===== src/rtl/format_ascii.sv =====
// Formats a signed 16-bit value as decimal ASCII (optional '-', digits, terminator)
// using a sequential double-dabble, then streams characters over a valid/ready handshake.
module format_ascii #(
   parameter logic [7:0] TERM_CHAR = 8'd10
) (
   input  logic        clk,
   input  logic        rst,
   input  logic        start,
   input  logic [15:0] value,
   output logic        busy,
   output logic [7:0]  ascii,
   output logic        ascii_valid,
   input  logic        ascii_ready
);

   typedef enum logic [2:0] {StIdle, StConv, StSign, StDigit, StTerm} state_e;

   state_e      state_q, state_d;
   logic [19:0] bcd_q, bcd_d;
   logic [15:0] mag_q, mag_d;
   logic        neg_q, neg_d;
   logic [2:0]  idx_q, idx_d;
   logic [4:0]  cnt_q, cnt_d;

   logic [19:0] bcd_adj;
   logic [2:0]  msd;
   logic [3:0]  cur_digit;

   always_comb begin
      bcd_adj = bcd_q;
      for (int i = 0; i < 5; i++) begin
         if (bcd_q[4*i +: 4] >= 4'd5) bcd_adj[4*i +: 4] = bcd_q[4*i +: 4] + 4'd3;
      end
   end

   // Most-significant non-zero digit; falls back to units so zero prints as '0'.
   always_comb begin
      msd = 3'd0;
      for (int i = 1; i < 5; i++) begin
         if (bcd_q[4*i +: 4] != 4'd0) msd = 3'(i);
      end
   end

   always_comb begin
      case (idx_q)
         3'd1:    cur_digit = bcd_q[7:4];
         3'd2:    cur_digit = bcd_q[11:8];
         3'd3:    cur_digit = bcd_q[15:12];
         3'd4:    cur_digit = bcd_q[19:16];
         default: cur_digit = bcd_q[3:0];
      endcase
   end

   always_comb begin
      state_d = state_q;
      bcd_d   = bcd_q;
      mag_d   = mag_q;
      neg_d   = neg_q;
      idx_d   = idx_q;
      cnt_d   = cnt_q;
      unique case (state_q)
         StIdle: begin
            if (start) begin
               neg_d   = value[15];
               mag_d   = value[15] ? (~value + 16'd1) : value;
               bcd_d   = 20'd0;
               idx_d   = 3'd0;
               cnt_d   = 5'd0;
               state_d = StConv;
            end
         end
         StConv: begin
            // 16 shift cycles, then one cycle to latch the leading-digit index
            if (cnt_q == 5'd16) begin
               idx_d   = msd;
               state_d = neg_q ? StSign : StDigit;
            end else begin
               bcd_d = {bcd_adj[18:0], mag_q[15]};
               mag_d = {mag_q[14:0], 1'b0};
               cnt_d = cnt_q + 5'd1;
            end
         end
         StSign: begin
            if (ascii_ready) state_d = StDigit;
         end
         StDigit: begin
            if (ascii_ready) begin
               if (idx_q == 3'd0) state_d = StTerm;
               else               idx_d   = idx_q - 3'd1;
            end
         end
         StTerm: begin
            if (ascii_ready) state_d = StIdle;
         end
         default: state_d = StIdle;
      endcase
   end

   always_ff @(posedge clk or posedge rst) begin
      if (rst) begin
         state_q <= StIdle;
         bcd_q   <= 20'd0;
         mag_q   <= 16'd0;
         neg_q   <= 1'b0;
         idx_q   <= 3'd0;
         cnt_q   <= 5'd0;
      end else begin
         state_q <= state_d;
         bcd_q   <= bcd_d;
         mag_q   <= mag_d;
         neg_q   <= neg_d;
         idx_q   <= idx_d;
         cnt_q   <= cnt_d;
      end
   end

   always_comb begin
      busy        = (state_q != StIdle);
      ascii_valid = (state_q == StSign) || (state_q == StDigit) || (state_q == StTerm);
      case (state_q)
         StSign:  ascii = 8'd45;
         StDigit: ascii = 8'd48 + {4'd0, cur_digit};
         StTerm:  ascii = TERM_CHAR;
         default: ascii = 8'd0;
      endcase
   end

endmodule


===== config.mk =====
export PLATFORM = asap7
export DESIGN_NAME = format_ascii
export DESIGN_NICKNAME = d
export VERILOG_FILES = /design/src/rtl/format_ascii.sv
export SDC_FILE = /design/constraint.sdc
export NUM_CORES = 1
export LEC_CHECK = 0
export ABC_AREA = 1
export BUFFER_PORTS_ARGS = -buffer_cell BUFx2_ASAP7_75t_R
export CAP_MARGIN = 30
export CORE_MARGIN = 1
export CORE_UTILIZATION = 40
export CORNER = TC
export CTS_CLUSTER_DIAMETER = 50
export DETAILED_ROUTE_END_ITERATION = 10
export SYNTH_ARGS = -nofsm -noshare
export SYNTH_HDL_FRONTEND = slang
export SYNTH_SLANG_ARGS = --single-unit

===== constraint.sdc =====
# times in ps, capacitances in fF
create_clock -name clk -period 375 [get_ports clk]
set_input_delay 18.75 -clock clk [delete_from_list [all_inputs] [get_ports clk]]
set_output_delay 18.75 -clock clk [all_outputs]
set_load 2 [all_outputs]

# Word level (Yosys, flattened, before mapping)
# Index checks and enable logic that the tools add are counted.
dict set report word_totals {
  regBits 48
  input_bits 20
  output_inout_bits 10
}
dict set report op_classes {
  add_sub_neg 9
  magnitude_cmp 5
  eq_ne 17
  muxes 34
  n_bitwise 1
  n_reduce_logical 15
}
# cell n
set op_table {}
lappend op_table {{16-bit two-way mux} 3}
lappend op_table {{3-bit two-way mux} 14}
lappend op_table {{20-bit two-way mux} 2}
lappend op_table {{20-bit case mux with 2 select lines} 1}
lappend op_table {{16-bit case mux with 2 select lines} 1}
lappend op_table {{7-bit case mux with 3 select lines} 1}
lappend op_table {{4-bit by 3-bit greater-or-equal comparator with 1-bit output, second input constant} 5}
lappend op_table {{16-bit by 1-bit adder with 16-bit output, second input constant} 1}
lappend op_table {{4-bit by 2-bit adder with 4-bit output, second input constant} 4}
lappend op_table {{4-bit two-way mux} 4}
lappend op_table {{2-bit != test, second input constant} 8}
lappend op_table {{16-bit NOT} 1}
lappend op_table {{4-bit case mux with 4 select lines} 1}
lappend op_table {{4-bit nonzero test} 4}
lappend op_table {{3-bit case mux with 5 select lines} 1}
lappend op_table {{3-bit by 2-bit equality test with 1-bit output, second input constant} 4}
lappend op_table {{5-bit two-way mux} 2}
lappend op_table {{5-bit case mux with 2 select lines} 1}
lappend op_table {{3-bit case mux with 3 select lines} 1}
lappend op_table {{6-bit by 4-bit adder with 7-bit output, first input constant} 1}
lappend op_table {{3-bit by 1-bit equality test with 1-bit output, second input constant} 2}
lappend op_table {{3-bit equality test, second input constant} 2}
lappend op_table {{3-bit logical NOT} 2}
lappend op_table {{6-bit AND reduction} 1}
lappend op_table {{11 further kinds} 14}

# Logic depth before layout (Yosys ltp)
# Gate-level depths: netlist of the first run.
dict set report logic_depth {
  ltp_word 7
  ltp_mapped 11
  depth_no_buf 9
}

# Worst setup path after synthesis of the first run
# No wires, ideal clock.
dict set report synth_timing {
  path_kind {reg-to-reg}
  start {reg state_q[0]}
  end {reg mag_q[15]}
  arrival_ps 280.6
  required_ps 351.6
  path_slack_ps 71.1
  path_stages_with_launch 11
  path_buffers 3
  synth_period_minus_slack_ps 303.9
  path_cell_list {DFFASRHQNx1 > BUFx6f > INVx3 > AND3x4 > BUFx6f > INVx4 > AOI21x1 > NOR2x2 > BUFx6f > OR3x1 > NAND2x1}
}
dict set report synth_between {
  elab_chain_cells 3
}
# element line_no
set synth_rtl {}
lappend synth_rtl {{from (decl)} 18} ;# state_e state_q, state_d;
lappend synth_rtl {{from (signal assigned)} 101} ;# state_q <= StIdle;
lappend synth_rtl {{from (signal assigned)} 108} ;# state_q <= state_d;
lappend synth_rtl {{3-bit by 1-bit equality test with 1-bit output / 3-bit logical NOT (equally long branches)} 61} ;# unique case (state_q)
lappend synth_rtl {{2-bit != test (no source line) / 2-bit nonzero test (equally long branches)} --}
lappend synth_rtl {{3-bit AND reduction (no source line)} --}
lappend synth_rtl {{to (signal assigned)} 110} ;# mag_q <= mag_d;
lappend synth_rtl {{to (decl)} 20} ;# logic [15:0] mag_q, mag_d;
# Parallel ways exist; a longest one is shown, timed or not.
# A chain may end at the register's enable or synchronous reset.

# Worst setup path after layout of the first run
dict set report layout_timing {
  start {reg state_q[2]}
  end {out ascii[3]}
}
dict set report layout_between {
  elab_chain_cells 2
}
# element line_no
set layout_rtl {}
lappend layout_rtl {{3-bit equality test / 3-bit by 2-bit equality test with 1-bit output (equally long branches)} 120} ;# case (state_q)
lappend layout_rtl {{7-bit case mux with 3 select lines *} 120}
lappend layout_rtl {{to (decl)} 11} ;# output logic [7:0] ascii,
# Every way passes the cells marked *; elsewhere a longest branch is shown, timed or not.

==> results.cfg, run 1 <==
[timing]
slew_headroom_pct = 30.6
period_share_pct = 92.9
report.final.hold_viol_count = 0
setup_violations = 0
setup_tns_ps = 0
max_freq_ghz = 2.87
fin_skew_ps = 4.40
grt_setup_unrepaired = false
worstMarginPinSlew_ps = 222
period_minus_slack_ps = 348
drv_slew = 0

[route]
vias_per_cell = 6.49
vias = 3688
ant_nets = 0
drcViolationCount = 0
wl_per_cell_um = 1.75
dr.first_iter.drc_count = 65
finalWirelength_um = 996
dr.pass1.iters = 3

[clock_network]
worstSkewPairLatency_ps = 60
cts_resized = 0
clk_pin_slew_ps = 27
ctsLongestPathBuffers = 2
h-tree-depth = 2
ctsRootBufferMaster = BUFx4
clock-sinks = 48
cts_tree = built
numCtsBuffers = 5

[power_and_ir_drop]
intPower_uw = 562
pwr-share-seq_pct = 26.7
vdd_drop_max_mv = 3.71
pwr-share-comb_pct = 65.2
total_power_mw = 1.10
swShare_pct = 48.8
pwr-share-clk_pct = 8.0
p_leak_nw = 38.3
powerDensity_mw_per_mm2 = 18500
power_switching_uw = 536

[yosys]
synth_comb_area_leader = compound AO/OA/AOI/OAI gates
yosys_warnings = 1
synth-xor-area-share_pct = 5.52
synth-simple-area-share_pct = 23.6
ys_seq_area_share_pct = 34.8
synth-adder-area-share_pct = 0
postSynthAreaPerCell_um2 = 0.129
synth_seq_cells = 48
synth_compound_area_share_pct = 27.4
synthDistinctLibCells = 34
syn-instance-count = 405
syn_area_um2 = 52.3

[place]
dpl_cell_area_um2 = 57.7
dp_cells = 551
port_buffers = 27
dp_hpwl_um = 748
routabilityCongestion = 0.527

[floorplan]
die_area_um2 = 180
initial_utilization_pct = 40.4
ios = 30
core-area_um2 = 129
die_height_um = 13.4
rows = 42
fp.dieW_um = 13.4

[final_layout]
syn_to_final_growth_pct = 13.4
final_common_cell = INVx1
num_antenna_cells = 0
stdcell_count = 568
post-route-cell-area_um2 = 59.2
multi_input_area_um2 = 29.6
mostFrequentLayoutCells = 55 x INVx1, 48 x DFFASRHQNx1, 48 x TIEHIx1
nets = 503
seq_area_um2 = 18.2
num-fill-cells = 706
drive_gt1_share_pct = 22.1

[setup_path]
worstPathArrival_ps = 330
reg2regPathDepth = 7
r2r_slack_ps = 43
cp_max_fo = 7
cp_top_family = flip-flops
crit_required_ps = 356
setup.worst_path.class = flop to output port
r2r-start = state_q[1]
r2r-end = idx_q[0]
path_cells = INVx1, NOR2x1, NAND2x1, AND2x2, OA21x2, OAI21x1, BUFx2
crit_buf_inv = 2
cp-start-kind = flop
crit_path_end_kind = output port
cpPeakStageDelay_ps = 84
slowest_stage = DFFASRHQNx1

[worst_hold_path]
whs_path_depth = 4
hold_start = value[4]
min_to = mag_q[4]
hold_path_class = primary input to flop

[global_routing]
grt_pass1_wl_mm = 1.63
grt_remaining_overflow = 0
grt_usage_pct = 7.02
grt_pass1_vias = 3386
grt_max_degree = 49

[outcome]
status = complete, no violations

[job]
drv_cap = 0
area by class of cell:
class / instances / share of cell area (%)
clock buffers: 7 / 1.33
inverters: 59 / 4.53
flip-flops and latches: 48 / 30.7
well taps: 84 / 4.13
clock inverters: 1 / 0.123
multi-input cells: 276 / 49.9
repair buffers: 43 / 5.56
tie cells: 50 / 3.69
stage by stage:
stage	hold slack [ps]	util, %	setup slack [ps]
after floorplan	26.2	-	71.1
after CTS	1.85	45.8	22.5
after global placement	50.1	44.7	50.1
final	2.82	45.8	26.5
after detailed placement	50.5	44.7	42.9
after global routing	1.85	45.8	8.77
Yosys cell counts:
| cell type | number | area, um2 |
|---|---|---|
| NAND3x1 | 4 | 0.642 |
| OA21x2 | 12 | 1.22 |
| OAI22x1 | 8 | 1.17 |
| INVx4 | 1 | 0.0875 |
| XOR2x2 | 15 | 2.41 |
| NAND2x1 | 41 | 3.59 |
| INVx1 | 56 | 2.45 |
| AO32x1 | 5 | 0.583 |
| AO221x1 | 2 | 0.292 |
| XNOR2x2 | 3 | 0.481 |
| OR3x1 | 13 | 1.14 |
| NOR2x2 | 1 | 0.146 |
| BUFx4f | 1 | 0.117 |
| BUFx2 | 15 | 1.09 |
| AOI22x1 | 8 | 1.17 |
| AND3x1 | 14 | 1.22 |
| OR4x1 | 2 | 0.204 |
| BUFx3 | 1 | 0.0875 |
| OR2x2 | 1 | 0.0875 |
| AOI21x1 | 16 | 1.87 |
| TIEHIx1 | 1 | 0.0437 |
| OA22x2 | 1 | 0.146 |
| AO22x1 | 15 | 1.97 |
| AO21x1 | 21 | 1.84 |
| AND2x2 | 18 | 1.57 |
| BUFx6f | 3 | 0.437 |
| AND3x4 | 1 | 0.204 |
| AND4x1 | 3 | 0.306 |
| NOR2x1 | 37 | 3.24 |
| OAI21x1 | 35 | 4.08 |
| INVx2 | 1 | 0.0583 |
| TIELOx1 | 1 | 0.0437 |
| DFFASRHQNx1 | 48 | 18.2 |
| INVx3 | 1 | 0.0729 |
worst max path at each step:
stage | from | to | slack (ps) | depth (start not counted)
after global placement | state_q[1] | idx_q[0] | 50 | 7
final | state_q[2] | ascii[3] | 27 | 7
after CTS | state_q[2] | ascii[3] | 23 | 7
after floorplan | state_q[0] | mag_q[15] | 71 | 10
after global routing | state_q[2] | ascii[3] | 9 | 7
after detailed placement | state_q[1] | idx_q[0] | 43 | 7
per-layer routing:
layer	track usage (%)	wire length (um)
M3	14.3	509
M5	1.79	18
M7	0	0
M2	16.4	418
M6	0	0
M4	1.60	50
sequential cells by signal, indices dropped and copies added (netlist names):
signal,flops
bcd_q,20
cnt_q,5
mag_q,16
state_q,3
idx_q,3
neg_q,1
tightest hold or removal path, stage by stage:
cell     delay, ps
BUFx2           15
BUFx2           22
OAI21x1         14
AOI22x1          8
timing repair:
item / CTS / global route
endpoints found under the hold margin: 9 / 0
hold buffers: 9 / 0
setup buffers: 0 / 0
kinds of logic after synthesis:
| logic type | Yosys count |
|---|---|
| compound gates | 123 |
| buf+inv | 79 |
| other cells | 2 |
| simple gates | 135 |
| flops | 48 |
| xor+xnor | 18 |
power groups by stage:
stage	logic [mW]	clock network, mW	registers (mW)
2_1_floorplan	0.655	0	0.283
3_3_place_gp	0.712	0	0.297
3_5_place_dp	0.716	0	0.298
4_1_cts	0.720	0.0905	0.293
5_1_grt	0.755	0.0954	0.298
6_report	0.717	0.0884	0.293
No activity file was read; power rests on OpenSTA's default activity.
==> run 2: changes to the inputs <==
CORE_UTILIZATION = 25   (was 40)
HOLD_SLACK_MARGIN = 5.0   (was unset)
==> run 2 against run 1 <==
- the run now ends with hold timing unresolved
- clock skew up 0.65 ps
- largest cell class unchanged
- setup slack got worse by 9.7 ps
- count of clock-buffer cells in the layout is 2 lower
- final cell count up 5.6%
- via count is 3.1% higher
- sequential power about the same
- worst hold slack got worse by 12 ps
- critical path depth did not move
==> results.cfg, run 2 (synthesized netlist as in run 1, its figures left out) <==
[floorplan]
ios = 30
die_area_um2 = 271
die_height_um = 16.5
core-area_um2 = 206
fp.dieW_um = 16.5
rows = 53
initial_utilization_pct = 25.3

[setup_path]
crit_required_ps = 356
crit_path_end_kind = output port
cp-start-kind = flop
r2r-start = state_q[2]
worstPathArrival_ps = 339
setup.worst_path.class = flop to output port
r2r_slack_ps = 38
reg2regPathDepth = 7
r2r-end = idx_q[1]
cp_max_fo = 13

[timing]
period_minus_slack_ps = 358
drv_slew = 0
slew_headroom_pct = 22.9
setup_tns_ps = 0
holdWs_ps = -9.08
worstMarginPinSlew_ps = 247
period_share_pct = 95.5
grt_setup_unrepaired = false
fin_ws_ps = 16.8
report.final.hold_viol_count = 3
fin_skew_ps = 5.05
max_freq_ghz = 2.79
setup_violations = 0

[clock_network]
clock-sinks = 48
ctsLongestPathBuffers = 2
h-tree-depth = 2
cts_tree = built
worstSkewPairLatency_ps = 60
numCtsBuffers = 5
ctsRootBufferMaster = BUFx4
clk_pin_slew_ps = 31

[global_routing]
grt_pass1_vias = 3554
grt_max_degree = 49
grt_usage_pct = 4.89
grt_remaining_overflow = 0
grt_pass1_wl_mm = 1.74

[outcome]
status = finished, violations left
violations = hold timing

[final_layout]
reg_top3 = bcd_q x20, mag_q x16, cnt_q x5
final_common_cell = INVx1
nets = 513
syn_to_final_growth_pct = 15.9
num_antenna_cells = 0
regMostFlops = bcd_q
stdcell_count = 600
seq_area_um2 = 18.2
multi_input_area_um2 = 29.6
largest_register_ffs = 20
drive_gt1_share_pct = 23.9
num-fill-cells = 942
mostFrequentLayoutCells = 54 x INVx1, 48 x DFFASRHQNx1, 48 x TIEHIx1

[route]
wl_per_cell_um = 1.78
wl_m2_um = 450
vias_per_cell = 6.34
vias = 3802
route.m4.wl_um = 78
top_layer_used = M5
routed-wl-m3_um = 526
dr.first_iter.drc_count = 85
drcViolationCount = 0
finalWirelength_mm = 1.07
ant_nets = 0
dr.pass1.iters = 4

[job]
drv_cap = 0

[place]
dp_hpwl_um = 802
port_buffers = 27
routabilityCongestion = 0.574
place_ws_ps = 39.7
dp_cells = 575

[worst_hold_path]
hold_path_class = primary input to asynchronous set/reset pin

[power_and_ir_drop]
p_leak_nw = 39.1
powerDensity_mw_per_mm2 = 18300
vdd_drop_max_mv = 3.76
run 2: cell types whose count changed in the layout (fill, tap and decap cells not counted), sizes merged:
cell  previous run  this run
BUF             50        58
INV             60        62
run 2: stage by stage:
stage               util (%)  power, mW  hold slack (ps)  cell area (um2)
finish                  29.4       1.11            -9.08             60.6
global route            29.4       1.16             5.76             60.6
CTS                     29.4       1.11             5.96             60.6
detailed placement      28.4       1.03             50.7             58.5
global placement        28.4       1.02             50.0             58.5
floorplan                  -      0.937             26.2             54.4
run 2: how the worst max path moves through the flow:
stage	start	to	slack (ps)	cells after the start
final	state_q[1]	ascii[1]	17	7
after global routing	state_q[1]	ascii[3]	0.6	7
after CTS	state_q[1]	ascii[1]	9	6
after detailed placement	state_q[2]	idx_q[0]	40	7
after global placement	state_q[1]	state_q[1]	45	9
after floorplan	state_q[0]	mag_q[15]	71	10
run 2: worst max-delay path: stages, from the launching register on:
cell         delay (ps)
DFFASRHQNx1          68
BUFx3                36
INVx1                26
AND3x1               61
NAND2x1              23
OA21x2               29
OAI21x1              10
BUFx2                25
run 2: repair_timing:
item	4_1_cts	5_1_grt
setup buffers	0	0
endpoints found under the hold margin	16	0
hold buffers	17	0
gates resized for setup	0	1
endpoints found under the setup margin	0	2
run 2: per-layer routing:
layer  vias up  GRT usage [%]
M7           -              0
M4          14           1.46
M3         145           9.95
M6           0              0
M1        1470              -
M5           0          0.626
M2        2173           11.7
run 2: layout make-up:
type                            instances  area share [%]
Clock buffer                            5           0.842
Clock inverter                          3           0.457
Sequential cell                        48            30.0
Multi-Input combinational cell        276            48.8
Timing Repair Buffer                   53            6.69
Inverter                               59            4.45
Tap cell                              106            5.10
Tie cell                               50            3.61
run 2: report_power, final:
group | leakage (nW) | switching (mW) | internal (mW)
clock | 0.929 | 0.0551 | 0.0287
combinational | 30.5 | 0.437 | 0.300
sequential | 7.68 | 0.0590 | 0.231
total | 39.1 | 0.551 | 0.560
==> run 3: changes to the inputs <==
RECOVER_POWER = 50   (was unset)
==> run 3 against run 2 <==
- the run ends with slew limit unresolved
- non-clock buffer count is the same
- combinational power is essentially flat
- fmax is essentially flat
- die area is the same
- sequential share of layout area is essentially flat
- sequential cell count is the same
- first-iteration DRC count is the same
- critical path type unchanged
- largest power group unchanged
==> results.cfg, run 3 (synthesized netlist as in run 1, its figures left out) <==
[floorplan]
die_area_um2 = 271
fp.dieW_um = 16.5
rows = 53
initial_utilization_pct = 25.3
core-area_um2 = 206
die_height_um = 16.5
ios = 30

[final_layout]
drive_gt1_share_pct = 23.5
regMostFlops = bcd_q
mostFrequentLayoutCells = 55 x INVx1, 48 x DFFASRHQNx1, 48 x TIEHIx1
num_antenna_cells = 0
nets = 513
largest_register_ffs = 20
num-fill-cells = 944
final_common_cell = INVx1
reg_top3 = bcd_q x20, mag_q x16, cnt_q x5
syn_to_final_growth_pct = 15.8

[power_and_ir_drop]
pwr-share-seq_pct = 26.2
power_switching_uw = 550
swShare_pct = 49.6
powerDensity_mw_per_mm2 = 18300
total_power_mw = 1.11
vdd_drop_max_mv = 3.76
pwr-share-comb_pct = 66.3
pwr-share-clk_pct = 7.6
p_leak_nw = 38.9
intPower_uw = 559

[place]
routabilityCongestion = 0.574
dp_hpwl_um = 802
port_buffers = 27

[clock_network]
clock-sinks = 48
cts_setup_buffers = 0
worstSkewPairLatency_ps = 60
h-tree-depth = 2
clk_pin_slew_ps = 29
numCtsBuffers = 5
cts_tree = built
ctsLongestPathBuffers = 2
ctsRootBufferMaster = BUFx4

[global_routing]
grt_pass1_vias = 3554
grt_max_degree = 49
grt_remaining_overflow = 0
grt_pass1_wl_mm = 1.74
grt_usage_pct = 4.89

[timing]
max_freq_ghz = 2.79
setup_violations = 0
worstMarginPinSlew_ps = 442
fin_skew_ps = 5.04
slew_headroom_pct = -38.2
setup_tns_ps = 0
drv_slew = 49
grt_setup_unrepaired = false
period_share_pct = 95.6
period_minus_slack_ps = 359
report.final.hold_viol_count = 0

[setup_path]
cp_max_fo = 13
slowest_stage = DFFASRHQNx1
setup.worst_path.class = flop to output port
cp_top_family = buffers and inverters
crit_required_ps = 356
cpPeakStageDelay_ps = 68
crit_buf_inv = 3
crit_path_end_kind = output port
path_cells = BUFx3, INVx1, AND3x1, NAND2x1, OA21x2, OAI21x1, BUFx2
cp-start-kind = flop
worstPathArrival_ps = 340

[route]
finalWirelength_mm = 1.07
wl_per_cell_um = 1.78
dr.pass1.iters = 4
drcViolationCount = 0
vias = 3807
ant_nets = 0
dr.first_iter.drc_count = 85
vias_per_cell = 6.35

[outcome]
violations = slew limit
status = finished, violations left

[worst_hold_path]
hold_path_class = primary input to flop

[job]
drv_cap = 0
run 3: cell count changes in the layout (fill, tap and decap cells not counted):
cell / delta
INVx1: +1
BUFx2: +1
NOR2x2: -1
INVx2: -1
NOR2x1: +1
BUFx3: -1
run 3: routing by layer:
metal	track usage, %	wire (um)	part of all wire [%]	vias to the layer above
M1	-	-	-	1470
M4	1.46	76	7.1	14
M5	0.626	11	1.0	0
M6	0	0	0	0
M7	0	0	0	-
M2	11.7	452	42	2181
M3	9.95	526	49	142
run 3: per-stage QoR:
stage | area [um2] | cells | hold WS, ps | worst slack (ps) | utilization (%)
floorplan | 54.4 | 453 | 26.2 | 71.1 | -
CTS | 60.6 | 600 | 5.96 | 9.07 | 29.4
detailed placement | 58.5 | 575 | 50.7 | 39.7 | 28.4
global route | 60.5 | 600 | 5.76 | 0.615 | 29.3
finish | 60.5 | 600 | 7.22 | 16.4 | 29.3
global placement | 58.5 | 575 | 50.0 | 45.5 | 28.4
run 3: power groups by stage:
stage	Combinational, mW	Clock [mW]	Sequential [mW]
2_1_floorplan	0.655	0	0.283
3_3_place_gp	0.724	0	0.293
3_5_place_dp	0.732	0	0.295
4_1_cts	0.738	0.0860	0.290
5_1_grt	0.770	0.0906	0.295
6_report	0.735	0.0838	0.290
run 3: what timing repair did:
item	4_1_cts	5_1_grt
hold endpoints to repair	16	0
hold buffers	17	0
endpoints found under the setup margin	0	2
gates resized for setup	0	1
run 3: tightest hold or removal path, delay by kind of cell:
kind | cells | cell delay, ps
AOI/OAI and AO/OA | 1 | 9
xor gates and xnor gates | 1 | 27
buffers and inverters | 1 | 19
and+or+nand+nor | 1 | 11
run 3: worst paths after layout:
| kind | start | to | slack [ps] | cells past startpoint |
|---|---|---|---|---|
| max | state_q[1] | ascii[1] | 16 | 7 |
| min | value[9] | mag_q[9] | 7 | 4 |
| max reg2reg | state_q[2] | bcd_q[9] | 21 | 7 |
| min reg2reg | mag_q[7] | mag_q[7] | 55 | 1 |
| max in group asynchronous | rst | bcd_q[6] | 238 | 2 |
| min in group asynchronous | rst | cnt_q[1] | 52 | 2 |
run 3: area by class of cell:
class                   instances  area [um2]  share of cell area, %
multi-input cells             276        29.5                   48.8
clock inverters                 3       0.277                  0.458
tie cells                      50        2.19                   3.62
clock buffers                   5       0.510                  0.844
well taps                     106        3.09                   5.11
repair buffers                 53        4.04                   6.68
flip-flops and latches         48        18.2                   30.1
inverters                      59        2.68                   4.43
